`src/rtl/q15_conv_arbiter.sv`:
```
// rtl/q15_conv_arbiter.sv - round-robin shared X32-to-Q15 converter, one registered stage.
// Optional Q15_CONV_SAT_COUNT_EN adds a saturating count of overflowed output transfers.
module q15_conv_arbiter #(
    parameter int NREQ  = 2,
    parameter int SRC_W = 1
) (
    input  logic                 clk,
    input  logic                 reset,
    input  logic [NREQ-1:0]      req_valid,
    output logic [NREQ-1:0]      req_ready,
    input  logic [NREQ-1:0]      req_sign_mask,
    input  logic [32*NREQ-1:0]   req_data,
    output logic                 out_valid,
    input  logic                 out_ready,
    output logic [63:0]          out_data,
    output logic [SRC_W-1:0]     out_src,
    output logic                 out_overflow
`ifdef Q15_CONV_SAT_COUNT_EN
    ,
    output logic [15:0]          sat_count
`endif
);

    typedef struct packed {
        logic [63:0] data;
        logic        overflow;
    } conv_t;

    // Magnitudes of 2**15 and above cannot be represented, including -32768.
    function automatic conv_t q15_convert(input logic [31:0] x, input logic m);
        conv_t       r;
        logic        sign;
        logic [31:0] mag;
        logic [15:0] lo;
        sign = m & x[31];
        mag  = sign ? (~x + 32'd1) : x;
        lo   = sign ? (~mag[15:0] + 16'd1) : mag[15:0];
        r.overflow = |mag[31:15];
        if (r.overflow) begin
            r.data = sign ? 64'h8000_0000_0000_0001 : 64'h7fff_ffff_ffff_ffff;
        end else begin
            r.data = {lo, 48'd0};
        end
        return r;
    endfunction

    logic               out_valid_d,    out_valid_q;
    logic [63:0]        out_data_d,     out_data_q;
    logic [SRC_W-1:0]   out_src_d,      out_src_q;
    logic               out_overflow_d, out_overflow_q;
    logic [SRC_W-1:0]   rr_ptr_d,       rr_ptr_q;

    logic               can_accept;
    logic               grant_valid;
    logic [SRC_W-1:0]   grant_idx;
    logic [31:0]        sel_data;
    logic               sel_mask;
    conv_t              conv;
    int                 idx;

    always_comb begin
        can_accept  = !out_valid_q || out_ready;
        grant_valid = 1'b0;
        grant_idx   = '0;
        sel_data    = '0;
        sel_mask    = 1'b0;
        req_ready   = '0;
        idx         = 0;
        if (can_accept && !reset) begin
            for (int k = 0; k < NREQ; k++) begin
                idx = int'(rr_ptr_q) + k;
                if (idx >= NREQ) begin
                    idx = idx - NREQ;
                end
                if (!grant_valid && req_valid[idx]) begin
                    grant_valid = 1'b1;
                    grant_idx   = idx[SRC_W-1:0];
                    sel_data    = req_data[32*idx +: 32];
                    sel_mask    = req_sign_mask[idx];
                end
            end
        end
        if (grant_valid) begin
            req_ready[grant_idx] = 1'b1;
        end
    end

    always_comb begin
        conv           = q15_convert(sel_data, sel_mask);
        out_valid_d    = out_valid_q;
        out_data_d     = out_data_q;
        out_src_d      = out_src_q;
        out_overflow_d = out_overflow_q;
        rr_ptr_d       = rr_ptr_q;
        if (grant_valid) begin
            out_valid_d    = 1'b1;
            out_data_d     = conv.data;
            out_src_d      = grant_idx;
            out_overflow_d = conv.overflow;
            rr_ptr_d       = (grant_idx == SRC_W'(NREQ - 1)) ? '0 : grant_idx + 1'b1;
        end else if (out_ready) begin
            // Drain leaves the stale payload in place; it is ignored while invalid.
            out_valid_d = 1'b0;
        end
    end

    always_ff @(posedge clk) begin
        if (reset) begin
            out_valid_q    <= 1'b0;
            out_data_q     <= '0;
            out_src_q      <= '0;
            out_overflow_q <= 1'b0;
            rr_ptr_q       <= '0;
        end else begin
            out_valid_q    <= out_valid_d;
            out_data_q     <= out_data_d;
            out_src_q      <= out_src_d;
            out_overflow_q <= out_overflow_d;
            rr_ptr_q       <= rr_ptr_d;
        end
    end

    assign out_valid    = out_valid_q;
    assign out_data     = out_data_q;
    assign out_src      = out_src_q;
    assign out_overflow = out_overflow_q;

`ifdef Q15_CONV_SAT_COUNT_EN
    logic [15:0] sat_count_q;

    always_ff @(posedge clk) begin
        if (reset) begin
            sat_count_q <= '0;
        end else if (out_valid_q && out_ready && out_overflow_q && (sat_count_q != 16'hffff)) begin
            sat_count_q <= sat_count_q + 16'd1;
        end
    end

    assign sat_count = sat_count_q;
`endif

endmodule

```
`config.mk`:
```
export PLATFORM = asap7
export DESIGN_NAME = q15_conv_arbiter
export DESIGN_NICKNAME = d
export VERILOG_FILES = /design/src/rtl/q15_conv_arbiter.sv
export SDC_FILE = /design/constraint.sdc
export NUM_CORES = 1
export LEC_CHECK = 0
export BUFFER_PORTS_ARGS = -buffer_cell BUFx3_ASAP7_75t_R
export CAP_MARGIN = 20
export CORE_ASPECT_RATIO = 0.7
export CORE_UTILIZATION = 52
export CORNER = TC
export DETAILED_ROUTE_END_ITERATION = 10
export GPL_TIMING_DRIVEN = 0
export PLACE_DENSITY = 0.86
export SYNTH_ARGS = -nofsm -noshare
export SYNTH_HDL_FRONTEND = slang
export SYNTH_SLANG_ARGS = --single-unit
```
`constraint.sdc`:
```
# times in ps, capacitances in fF
create_clock -name clk -period 920 [get_ports clk]
set_input_delay 138 -clock clk [delete_from_list [all_inputs] [get_ports clk]]
set_output_delay 138 -clock clk [all_outputs]
set_load 1 [all_outputs]
```
# Word-level counts from Yosys, hierarchy flattened
# Cells that the tools add are included.
classes:
  n_mux: 39
  n_bitwise: 3
  add_sub_neg: 6
  n_shift: 2
  reduce_logical: 9
  order_cmp: 6
ops:
  columns: ["op", "count"]
  rows:
  - ["$mux W32", 8]
  - ["$mux W64", 2]
  - ["$shiftx A64 B32 Y32", 2]
  - ["$lt A32 B3 Y1 const B", 2]
  - ["$add A32 B1 Y32 const B", 1]
  - ["$not A32 Y32", 1]
  - ["$mux W1", 26]
  - ["$reduce_or A17 Y1", 1]
  - ["$add A16 B1 Y16 const B", 1]
  - ["$mux W16", 1]
  - ["$not A16 Y16", 1]
  - ["$logic_and A1 B1 Y1", 3]
  - ["$logic_not A1 Y1", 3]
  - ["$sub A1 B2 Y3 const B", 1]
  - ["$sub A2 B2 Y3 const B", 1]
  - ["$add A1 B1 Y2 const B", 1]
  - ["$ge A1 B2 Y1 const B", 1]
  - ["$ge A2 B2 Y1 const B", 1]
  - ["$lt A1 B2 Y1 const B", 1]
  - ["$mux W2", 1]
  - ["$reduce_bool A2 Y1", 1]
  - ["$add A1 B1 Y1 const B", 1]
  - ["$and A1 B1 Y1", 1]
  - ["$demux W1 S1", 1]
  - ["2 further kinds", 2]
totals:
  elab_cells: 70
  inputBits: 71
  regBits: 68

# Longest topological paths before layout
# Gate-level depths: netlist of the first run.
depth:
  word_depth: 20
  mapped_depth: 15
  ltp_nobuf: 11

# Worst setup path after synthesis of the first run
# Ideal clock, no wire load.
synth_path:
  path_kind: "input-to-reg"
  start: "input req_valid[1]"
  end: "register out_data_q[48], in the netlist out_data[48]"
  setup_slack_ps: 330.2
  n_path_buf: 4
  setup_ps: 21.6
  arrival_time_ps: 568.2
  stages: 15
  cell_sequence: "BUFx6f INVx4 OA21x2 BUFx6f BUFx12f AO32x1 AND2x4 OR4x1 AO222x2 OR5x1 OR5x1 OR4x2 AO21x2 BUFx6f AOI221x1"
synth_between:
  elab_chain_cells: 16
synth_lines:
  columns: ["item", "line", "rtl"]
  rows:
  - ["start, declared", "9", "input logic [NREQ-1:0] req_valid,"]
  - ["$mux W1 (not written as such) (3 in series)", "75", "if (!grant_valid && req_valid[idx]) begin"]
  - ["$mux W1", "75", null]
  - ["$mux W1", "69", "if (can_accept && !reset) begin"]
  - ["$logic_not A1 Y1", "75", null]
  - ["$logic_and A1 B1 Y1", "75", null]
  - ["$mux W32", "75", null]
  - ["$mux W32", "69", null]
  - ["$not A32 Y32", "36", "mag = sign ? (~x + 32'd1) : x;"]
  - ["$add A32 B1 Y32", "36", null]
  - ["$mux W32", "36", null]
  - ["$not A16 Y16", "37", "lo = sign ? (~mag[15:0] + 16'd1) : mag[15:0];"]
  - ["$add A16 B1 Y16", "37", null]
  - ["$mux W16", "37", null]
  - ["$mux W64", "39", "if (r.overflow) begin"]
  - ["end signal, assigned", "116", "out_data_q <= out_data_d;"]
  - ["end, declared", "48", "logic [63:0] out_data_d, out_data_q;"]
# Parallel ways exist; a longest one is shown, timed or not. The select of a mux whose other input is x is not followed.
# A chain may end at the register's enable or synchronous reset.

# Final worst setup path of the first run
layout_path:
  start: "input req_valid[1]"
  end: "register out_data_q[53], in the netlist out_data[53]"
# The elaborated chain is that of the path after synthesis.

==> metrics.md, run 1 <==
| Metric | Value |
|---|---|
| Final net count | `587` |
| Vias in the first global route | `4057` |
| Layout Skew | `3.62 ps` |
| Initial core utilization | `0.528` |
| M3 Usage GRT | `0.220` |
| Die Wd | `12.9 µm` |
| Post-synthesis xor/xnor area fraction | `0.00736` |
| VDD IR-drop max | `1.34 mV` |
| Final setup fails | `0` |
| Final count of hold timing violations | `0` |
| Crit-path max FO | `10` |
| Cts bufs inserted | `3` |
| Diode count | `0` |
| CP Data Arrival Time | `612 ps` |
| Final Critical Period | `572 ps` |
| I/O Buffers | `136` |
| Layout cell share with drive strength beyond 1 | `0.594` |
| Slowest-stage cell, CP | `OR4x2` |
| Seq/Total Area, Yosys | `0.141` |
| Hold_buf cts | `0` |
| M4 usage | `0.0657` |
| Synth Warn # | `1` |
| Max-slew violation count | `0` |
| Hold Crit Class | `flip-flop to flip-flop` |
| Detail Route Antenna Nets | `0` |
| Commonest non-fill, non-tap cell in the layout | `BUFx3` |
| Lkg Pwr | `50.9 nW` |
| H-tree depth | `1` |
| Routed WL | `1320 µm` |
| Setup CP Type | `primary input to flip-flop` |
| Total gr overflow | `0` |
| # DRC | `0` |
| CTS tree | `done` |
| Net count after synthesis | `446` |
| # IOs | `140` |
| Layout area overhead | `32.8%` |
| Relative slew margins | `0.0913` |
| Core area | `82.5 µm²` |
| Root cell of the clock tree | `BUFx4` |
| Max_cap viols | `0` |
| Required time of the critical path | `960 ps` |
| Unrepaired setup endpoints after global routing | `false` |
| First-pass GRT wire length | `2000 µm` |
| Synth Flop Type | `DFFHQNx1` |
| Most frequent cells in the layout | `BUFx3, BUFx2, INVx1, AOI22x1, DFFHQNx1` |
| Slowest Stage Delay on Critical Path | `58 ps` |
| Cell chain of the critical path | `BUFx6f -> INVx4 -> OA21x2 -> BUFx6f -> BUFx3 -> AO22x1 -> OR5x1 -> AO21x1 -> AO32x1 -> AO211x2 -> OR5x1 -> OR4x2 -> AO21x2 -> BUFx6f -> AOI221x1` |
| Total track usage | `0.125` |
| Largest family of logic cells by synthesized area | `compound AO/OA/AOI/OAI gates` |
| Crit share post-route | `0.621` |
| Post-CTS sizing | `0` |
| Top Usage Layer GRT | `M2` |
| Post-CTS Setup Bufs | `0` |
| Post-synthesis average cell area | `0.116 µm²` |
| Synth Instances | `375` |
| Cell area after synthesis | `43.6 µm²` |
| Adder-cell area share of the yosys netlist | `0` |
| Power Total | `0.000133 W` |
| Largest net degree at the start of global routing | `49` |
| Worst-margin pin slew | `291 ps` |
| Fmax | `1750 MHz` |
| Height of the die | `9.66 µm` |
| Power Density | `2310 mW/mm²` |
| Post-synthesis register bit count | `21` |
| WL/cell | `2.31 µm` |
| Netlist cell types | `44` |
| Max Root-Sink Buffers | `2` |
| Post-synthesis simple-gate area fraction | `0.227` |
| Drt pass-1 iters | `4` |
| Final HPWL DP | `1080 µm` |
| Die area | `125 µm²` |
| GRT M2 Usage | `0.290` |
| GPL Wtd Cong | `0.645` |
| Setup TNS | `0 ps` |
| CP startpoint kind | `primary input` |
| Worst skew pair latency | `55 ps` |
| TritonCTS Sinks | `21` |
| Top cell by count, worst path | `BUFx6f` |
| Row count | `28` |
| Initial DRC count | `143` |
| Compound-cell area share of the yosys netlist | `0.442` |
| Clock-pin slew on the worst setup and hold paths | `28 ps` |
| Asr flop ratio synth | `0` |
| Status | `completed` |
| Cell family with most CP delay | `compound AO/OA/AOI/OAI gates` |
| CP Buf/Inv Count | `5` |
| Kind of end point of the critical path | `flip-flop` |
| Via/cell ratio | `7.85` |
| Via count | `4480` |
==> synthesized netlist by cell type (2+ instances only) <==
library cell  instances  area share
BUFx2                66        0.11
INVx1                29       0.029
AOI22x1              28       0.094
DFFHQNx1             21        0.14
OR2x2                20       0.040
AND2x2               19       0.038
AO21x1               18       0.036
AO32x1               17       0.046
OA21x2               17       0.040
AOI221x1             14       0.066
AND3x1               10       0.020
OA211x2              10       0.027
NOR2x1                9       0.018
OR3x1                 8       0.016
AND5x1                7       0.019
AO22x1                7       0.021
BUFx6f                7       0.023
OAI21x1               7       0.019
AND4x1                6       0.014
NAND2x1               6       0.012
OR5x1                 6       0.016
AO221x1               5       0.017
AOI211x1              4       0.016
AOI21x1               4       0.011
AO211x2               3       0.016
BUFx4f                3      0.0080
OA31x2                3       0.015
AO31x2                2       0.011
NAND2x2               2      0.0067
OR4x1                 2      0.0047
XNOR2x2               2      0.0074
==> power breakdown <==
| part | leakage [nW] | switching, W | internal [W] |
|---|---|---|---|
| Clock | 1.07 | 0.00000935 | 0.0000167 |
| Sequential | 4.74 | 0.00000147 | 0.0000299 |
| Combinational | 45.1 | 0.0000355 | 0.0000404 |
==> state kept, by name, summed over array words and instances (netlist names) <==
signal,count
out_data,18
out_valid,1
out_src,1
rr_ptr_q,1
==> kinds of logic (layout without fill, tap and decap cells) <==
| family | count (synthesis) | after routing |
|---|---|---|
| AOI/OAI and AO/OA | 142 | 142 |
| xor gates and xnor gates | 2 | 2 |
| buffers and inverters | 109 | 249 |
| DFF | 21 | 21 |
| and+or+nand+nor | 101 | 101 |
==> through the flow <==
stage / area [µm²] / hold slack (ps) / worst slack, ps / instances / util
5_1_grt: 57.8 / 62.4 / 340 / 571 / 0.701
3_3_place_gp: 57.1 / 59.0 / 297 / 567 / 0.692
4_1_cts: 57.8 / 59.3 / 356 / 571 / 0.701
6_report: 57.8 / 58.6 / 348 / 571 / 0.701
2_1_floorplan: 43.6 / 56.6 / 330 / 375 / -
3_5_place_dp: 57.1 / 59.5 / 296 / 567 / 0.692
==> final cells by class <==
cell class                 instances  area [µm²]
buffer                            78        6.53
clock buffer                       4       0.744
fill                             464        24.6
inverter                          31        1.41
multi-input combinational        245        29.5
sequential                        21        6.12
tap                               56        1.63
timing repair buffer             136        11.9
==> worst paths after layout <==
check                                  start            to  slack, ps  depth (start not counted)
worst max-delay path            req_valid[1]  out_data[53]        348                         15
worst min-delay path             out_data[0]   out_data[0]         59                          1
worst max register to register      rr_ptr_q  out_data[53]        372                         15
worst min register to register   out_data[0]   out_data[0]         59                          1
==> layer usage <==
layer	part of all wire	wire length, µm
M3	0.41	536
M4	0.20	261
M5	0.050	66
M2	0.34	451
M7	0	0
M6	0	0
==> worst reg2reg max path, stage by stage (launching register included) <==
cell	delay (ps)
DFFHQNx1	56
BUFx4f	27
NAND2x2	14
AND2x2	23
BUFx6f	22
BUFx6f	26
AO22x1	30
OR5x1	54
AO21x1	31
AO32x1	35
AO211x2	24
OR5x1	49
OR4x2	58
AO21x2	39
BUFx6f	27
AOI221x1	19
Note: power is estimated with default switching activity, not from simulation.
==> run 2, diff against run 1 <==
--- a/config.mk
+++ b/config.mk
@@ -8,11 +8,11 @@
 export BUFFER_PORTS_ARGS = -buffer_cell BUFx3_ASAP7_75t_R
 export CAP_MARGIN = 20
 export CORE_ASPECT_RATIO = 0.7
-export CORE_UTILIZATION = 52
+export CORE_UTILIZATION = 51
 export CORNER = TC
 export DETAILED_ROUTE_END_ITERATION = 10
 export GPL_TIMING_DRIVEN = 0
-export PLACE_DENSITY = 0.86
+export PLACE_DENSITY = 0.84
 export SYNTH_ARGS = -nofsm -noshare
 export SYNTH_HDL_FRONTEND = slang
 export SYNTH_SLANG_ARGS = --single-unit
==> constraint.sdc (replaced) <==
# times in ps, capacitances in fF
create_clock -name clk -period 530 [get_ports clk]
set_input_delay 79.5 -clock clk [delete_from_list [all_inputs] [get_ports clk]]
set_output_delay 79.5 -clock clk [all_outputs]
set_load 1 [all_outputs]
==> run 2 against run 1 <==
Effect of this change:
- cell count grew 1.4%
- sequential share of layout area shrank 0.22 points
- flip-flop and latch count is the same
- utilization grew 0.82 points
- final area grew 2.2%
- setup slack lost 340 ps
- global-route usage shrank 0.39 points
- clock power grew 78%
- worst hold slack lost 17 ps
- sequential power grew 73%
- clock-buffer cell count is the same
- routed wire length grew 1.6%
==> metrics.md, run 2 (synthesized netlist as in run 1, its figures left out) <==
| Metric | Value |
|---|---|
| Vias in the first global route | `4104 (+1.2%)` |
| Final Critical Period | `523 ps` |
| DP Area | `57.3 µm² (+0.33%)` |
| Filler cell count | `459 (-1.1%)` |
| TritonCTS Sinks | `21 (unchanged)` |
| Largest net degree at the start of global routing | `49 (unchanged)` |
| Root cell of the clock tree | `BUFx4` |
| Hold_buf cts | `0 (unchanged)` |
| Setup CP Type | `flip-flop to flip-flop` |
| Die Wd | `13.0 µm (+0.82%)` |
| Final Non-Filler Cells | `579 (+1.4%)` |
| Via/cell ratio | `7.76 (-1.1%)` |
| Total track usage | `0.121 (-0.00386)` |
| CP Data Arrival Time | `565 ps (-47 ps)` |
| Max-slew violation count | `0 (unchanged)` |
| Unrepaired setup endpoints after global routing | `false` |
| Lkg Pwr | `53.1 nW (+4.4%)` |
| Routed WL | `1340 µm (+1.6%)` |
| Relative slew margins | `0.0848 (-0.00649)` |
| Die area | `127 µm² (+1.6%)` |
| Required time of the critical path | `572 ps (-388 ps)` |
| Drt pass-1 iters | `4 (unchanged)` |
| Status | `completed` |
| # DRC | `0 (unchanged)` |
| Top cell by count, worst path | `BUFx6f` |
| Power Total | `0.000236 W (+77%)` |
| Register Area | `6.12 µm² (unchanged)` |
| Cts bufs inserted | `3 (unchanged)` |
| Kind of end point of the critical path | `flip-flop` |
| # IOs | `140 (unchanged)` |
| GPL Wtd Cong | `0.659 (+2.3%)` |
| M4 usage | `0.0531 (-0.0126)` |
| Dpl cells | `567 (unchanged)` |
| Setup ws final | `7.12 ps (-341 ps)` |
| Cell chain of the critical path | `BUFx6f -> OA21x2 -> BUFx6f -> BUFx2 -> AOI22x1 -> AO21x1 -> AOI221x1 -> AO21x1 -> OR5x1 -> OR5x1 -> OR4x2 -> AO21x2 -> BUFx6f -> AOI221x1` |
| CP Buf/Inv Count | `4 (-1)` |
| Post-Place Setup Slack | `-33.7 ps (-330 ps)` |
| Layout cell share with drive strength beyond 1 | `0.602 (+0.00812)` |
| Most frequent cells in the layout | `BUFx3, BUFx2, INVx1, AOI22x1, DFFHQNx1` |
| CTS tree | `done` |
| Final net count | `595 (+1.4%)` |
| Crit share post-route | `0.987` |
| Multi-input logic area | `29.6 µm² (+0.25%)` |
| Max Root-Sink Buffers | `2 (unchanged)` |
| Final setup fails | `0 (unchanged)` |
| GRT M2 Usage | `0.295 (+0.00470)` |
| Final HPWL DP | `1080 µm (+0.23%)` |
| Layout area overhead | `35.6%` |
| Fmax | `1910 MHz` |
| Via count | `4494 (+0.31%)` |
| Worst skew pair latency | `55 ps (about the same)` |
| Detail Route Antenna Nets | `0 (unchanged)` |
| Diode count | `0 (unchanged)` |
| Top Usage Layer GRT | `M2` |
| Max reg flops | `18 (unchanged)` |
| Design Area, Final | `59.1 µm² (+2.2%)` |
| I/O Buffers | `136 (unchanged)` |
| Initial core utilization | `0.523 (-0.00518)` |
| WL/cell | `2.31 µm (+0.19%)` |
| Height of the die | `9.73 µm (+0.77%)` |
| Max_cap viols | `0 (unchanged)` |
| Slowest-stage cell, CP | `DFFHQNx1` |
| M3 Usage GRT | `0.205 (-0.0143)` |
| Hold Crit Class | `primary input to flip-flop` |
| H-tree depth | `1 (unchanged)` |
| VDD IR-drop max | `2.01 mV (+50%)` |
| Layout Skew | `2.66 ps (-0.954 ps)` |
| Crit-path max FO | `10 (unchanged)` |
| Cell family with most CP delay | `compound AO/OA/AOI/OAI gates` |
| Final core occ | `0.710 (+0.00818)` |
| Initial DRC count | `87 (-39%)` |
| Core area | `83.3 µm² (+0.99%)` |
| CP startpoint kind | `flip-flop` |
| Commonest non-fill, non-tap cell in the layout | `BUFx3` |
| Power Density | `3990 mW/mm² (+73%)` |
| First-pass GRT wire length | `2010 µm (+0.40%)` |
| Worst-margin pin slew | `293 ps (+2.08 ps)` |
| Final count of hold timing violations | `0 (unchanged)` |
| Slowest Stage Delay on Critical Path | `57 ps (about the same)` |
| Clock-pin slew on the worst setup and hold paths | `27 ps (about the same)` |
| Total gr overflow | `0 (unchanged)` |
| Row count | `28 (unchanged)` |
-- run 2: cell count changes in the layout (fill, tap and decap cells not counted), sizes merged --
cell,before,now
BUF,218,226
-- run 2: layout make-up --
class / count / share of cell area
Clock buffer: 4 / 0.0126
Inverter: 31 / 0.0242
Tap cell: 56 / 0.0276
Sequential cell: 21 / 0.104
Multi-Input combinational cell: 245 / 0.500
Timing Repair Buffer: 145 / 0.216
Buffer: 77 / 0.116
-- run 2: repair_timing --
item / in CTS / in global routing
hold endpoints to repair: 0 / 0
cloned: 0 / 1
setup endpoints to repair: 10 / 14
setup buffers: 1 / 7
pin swaps: 2 / 8
gates resized for setup: 1 / 9
-- run 2: through the flow --
stage / TNS (ps) / hold WS (ps)
floorplan: 0 / 56.6
global placement: -333 / 59.0
detailed placement: -360 / 58.3
CTS: 0 / 42.5
global route: 0 / 41.8
finish: 0 / 41.7
-- run 2: report_power, final --
part,internal [W],total (W),switching [W]
logic,0.0000731,0.000135,0.0000621
registers,0.0000518,0.0000542,0.00000239
clock network,0.0000290,0.0000464,0.0000173
-- run 2: layer usage --
metal	part of all wire	vias up	wire [µm]
M3	0.41	472	550
M2	0.36	2260	482
M1	-	1667	-
M7	0	-	0
M6	0.00075	0	1
M5	0.060	2	80
M4	0.17	93	225
-- run 2: worst paths after layout --
path                    start           end  slack (ps)  cells past startpoint
hold reg to reg   out_data[0]   out_data[0]          60                      1
setup / recovery     rr_ptr_q  out_data[53]           7                     14
hold / removal          reset     out_valid          42                      2
setup reg to reg     rr_ptr_q  out_data[53]           7                     14
==> run 3, diff against run 2 <==
--- a/config.mk
+++ b/config.mk
@@ -12,7 +12,7 @@
 export CORNER = TC
 export DETAILED_ROUTE_END_ITERATION = 10
 export GPL_TIMING_DRIVEN = 0
-export PLACE_DENSITY = 0.84
+export PLACE_DENSITY = 0.83
 export SYNTH_ARGS = -nofsm -noshare
 export SYNTH_HDL_FRONTEND = slang
 export SYNTH_SLANG_ARGS = --single-unit
==> run 3 against run 2 <==
Effect of this change:
- clock-buffer cell count unchanged
- clock skew is 0.19 ps higher
- worst hold slack gained 0.27 ps
- maximum frequency rose by 0.19%
- flip-flop and latch count did not move
- critical path type unchanged
- via count fell by 0.58%
==> metrics.md, run 3 (synthesized netlist as in run 1, its figures left out) <==
| Metric | Value |
|---|---|
| TritonCTS Sinks | `21 (unchanged)` |
| Diode count | `0 (unchanged)` |
| Lkg Pwr | `52.5 nW (-1.2%)` |
| Max-slew violation count | `0 (unchanged)` |
| Vias in the first global route | `4122 (+0.44%)` |
| Kind of end point of the critical path | `flip-flop` |
| Final Non-Filler Cells | `577 (-0.35%)` |
| Max reg flops | `18 (unchanged)` |
| CP Data Arrival Time | `564 ps (about the same)` |
| M3 WL post-DR | `564 µm (+2.5%)` |
| Layout cell share with drive strength beyond 1 | `0.603 (about the same)` |
| I/O Buffers | `136 (unchanged)` |
| Final net count | `593 (-0.34%)` |
| Row count | `28 (unchanged)` |
| Final HPWL DP | `1080 µm (-0.23%)` |
| Power Total | `0.000235 W (-0.53%)` |
| DRT M2 WL | `443 µm (-8.1%)` |
| Final count of hold timing violations | `0 (unchanged)` |
| Fmax | `1920 MHz (+0.19%)` |
| Final setup fails | `0 (unchanged)` |
| VDD IR-drop max | `1.95 mV (-3.1%)` |
| Die Wd | `13.0 µm (unchanged)` |
| Hold Crit Class | `primary input to flip-flop` |
| Setup ws final | `8.09 ps (+0.970 ps)` |
| Max Root-Sink Buffers | `2 (unchanged)` |
| Max_cap viols | `0 (unchanged)` |
| Design Area, Final | `58.7 µm² (-0.59%)` |
| WL/cell | `2.29 µm (-0.78%)` |
| Crit share post-route | `0.985 (-0.00183)` |
| Layout Skew | `2.86 ps (+0.191 ps)` |
| H-tree depth | `1 (unchanged)` |
| Cts bufs inserted | `3 (unchanged)` |
| Power Density | `3990 mW/mm² (about the same)` |
| Via/cell ratio | `7.74 (-0.23%)` |
| GPL Wtd Cong | `0.666 (+1.0%)` |
| Drt pass-1 iters | `4 (unchanged)` |
| Total gr overflow | `0 (unchanged)` |
| # DRC | `0 (unchanged)` |
| Most frequent cells in the layout | `BUFx3, BUFx2, INVx1, AOI22x1, DFFHQNx1` |
| Clock-pin slew on the worst setup and hold paths | `27 ps (about the same)` |
| WL M4 | `227 µm (+0.89%)` |
| CP startpoint kind | `flip-flop` |
| Routed WL | `1320 µm (-1.1%)` |
| # IOs | `140 (unchanged)` |
| First-pass GRT wire length | `2010 µm (-0.20%)` |
| Via count | `4468 (-0.58%)` |
| Status | `completed` |
| Worst skew pair latency | `55 ps (about the same)` |
| Dpl cells | `567 (unchanged)` |
| Reg-to-reg slack, setup | `8 ps (about the same)` |
| Detail Route Antenna Nets | `0 (unchanged)` |
| Post-Place Setup Slack | `-33.9 ps (-0.192 ps)` |
| Final Critical Period | `522 ps (-0.970 ps)` |
| Initial DRC count | `103 (+18%)` |
| Commonest non-fill, non-tap cell in the layout | `BUFx3` |
| Layout area overhead | `34.8%` |
| Die area | `127 µm² (unchanged)` |
| CTS tree | `done` |
| Root cell of the clock tree | `BUFx4` |
| Largest net degree at the start of global routing | `49 (unchanged)` |
| Setup CP Type | `flip-flop to flip-flop` |
| DP Area | `57.3 µm² (unchanged)` |
| Required time of the critical path | `572 ps (about the same)` |
| Crit-path max FO | `10 (unchanged)` |
| Core area | `83.3 µm² (unchanged)` |
| Total track usage | `0.121 (-0.000265)` |
| Final core occ | `0.705 (-0.00420)` |
| Initial core utilization | `0.523 (unchanged)` |
| Worst-margin pin slew | `284 ps (-9.00 ps)` |
| Relative slew margins | `0.113 (+0.0281)` |
| Height of the die | `9.73 µm (unchanged)` |
[run 3: cell types whose count changed in the layout (fill, tap and decap cells not counted), sizes merged]
cell,delta
BUF,-2
[run 3: worst paths after layout]
check,end,start,cells after the start
max reg2reg,out_data[52],rr_ptr_q,14
min,out_valid,reset,2
min reg2reg,out_data[0],out_data[0],1
max,out_data[52],rr_ptr_q,14
[run 3: final cells by class]
class / instances / area [µm²]
Fill cell: 466 / 24.5
Buffer: 78 / 6.87
Timing Repair Buffer: 142 / 12.4
Multi-Input combinational cell: 245 / 29.5
Tap cell: 56 / 1.63
Inverter: 31 / 1.43
Sequential cell: 21 / 6.12
Clock buffer: 4 / 0.744
[run 3: where the power goes]
| group | leakage, nW | switching, W | total [W] | internal [W] |
|---|---|---|---|---|
| sequential | 4.74 | 0.00000246 | 0.0000543 | 0.0000518 |
| clock | 1.07 | 0.0000171 | 0.0000461 | 0.0000290 |
| combinational | 46.7 | 0.0000617 | 0.000134 | 0.0000724 |
[run 3: routing by layer]
metal	part of all wire	vias up	GRT usage
M1	-	1663	-
M5	0.065	2	0.0451
M7	0	-	0
M2	0.33	2216	0.286
M6	0.00076	0	0
M3	0.43	478	0.209
M4	0.17	109	0.0553
[run 3: worst max-delay path, cell delays in order (launching register included)]
cell and delay [ps]:
DFFHQNx1 56, BUFx6f 25, OA21x2 26, BUFx6f 22, BUFx12f 22, AO32x1 37, AND2x4 25, OR4x1 38
AO222x2 40, OR5x1 39, OR5x1 41, OR4x2 56, AO21x2 32, BUFx6f 24, AOI221x1 18
[run 3: per-stage QoR]
| step | TNS, ps | hold slack [ps] |
|---|---|---|
| detailed placement | -364 | 58.9 |
| CTS | 0 | 42.8 |
| finish | 0 | 42.0 |
| global route | -4.41 | 41.5 |
| floorplan | 0 | 56.6 |
| global placement | -349 | 58.9 |
[run 3: repair_timing]
item,CTS,global route
setup buffers,4,2
endpoints found under the setup margin,10,12
hold buffers,0,0
gates cloned,0,0
resized for setup,2,3
pin swaps,3,3
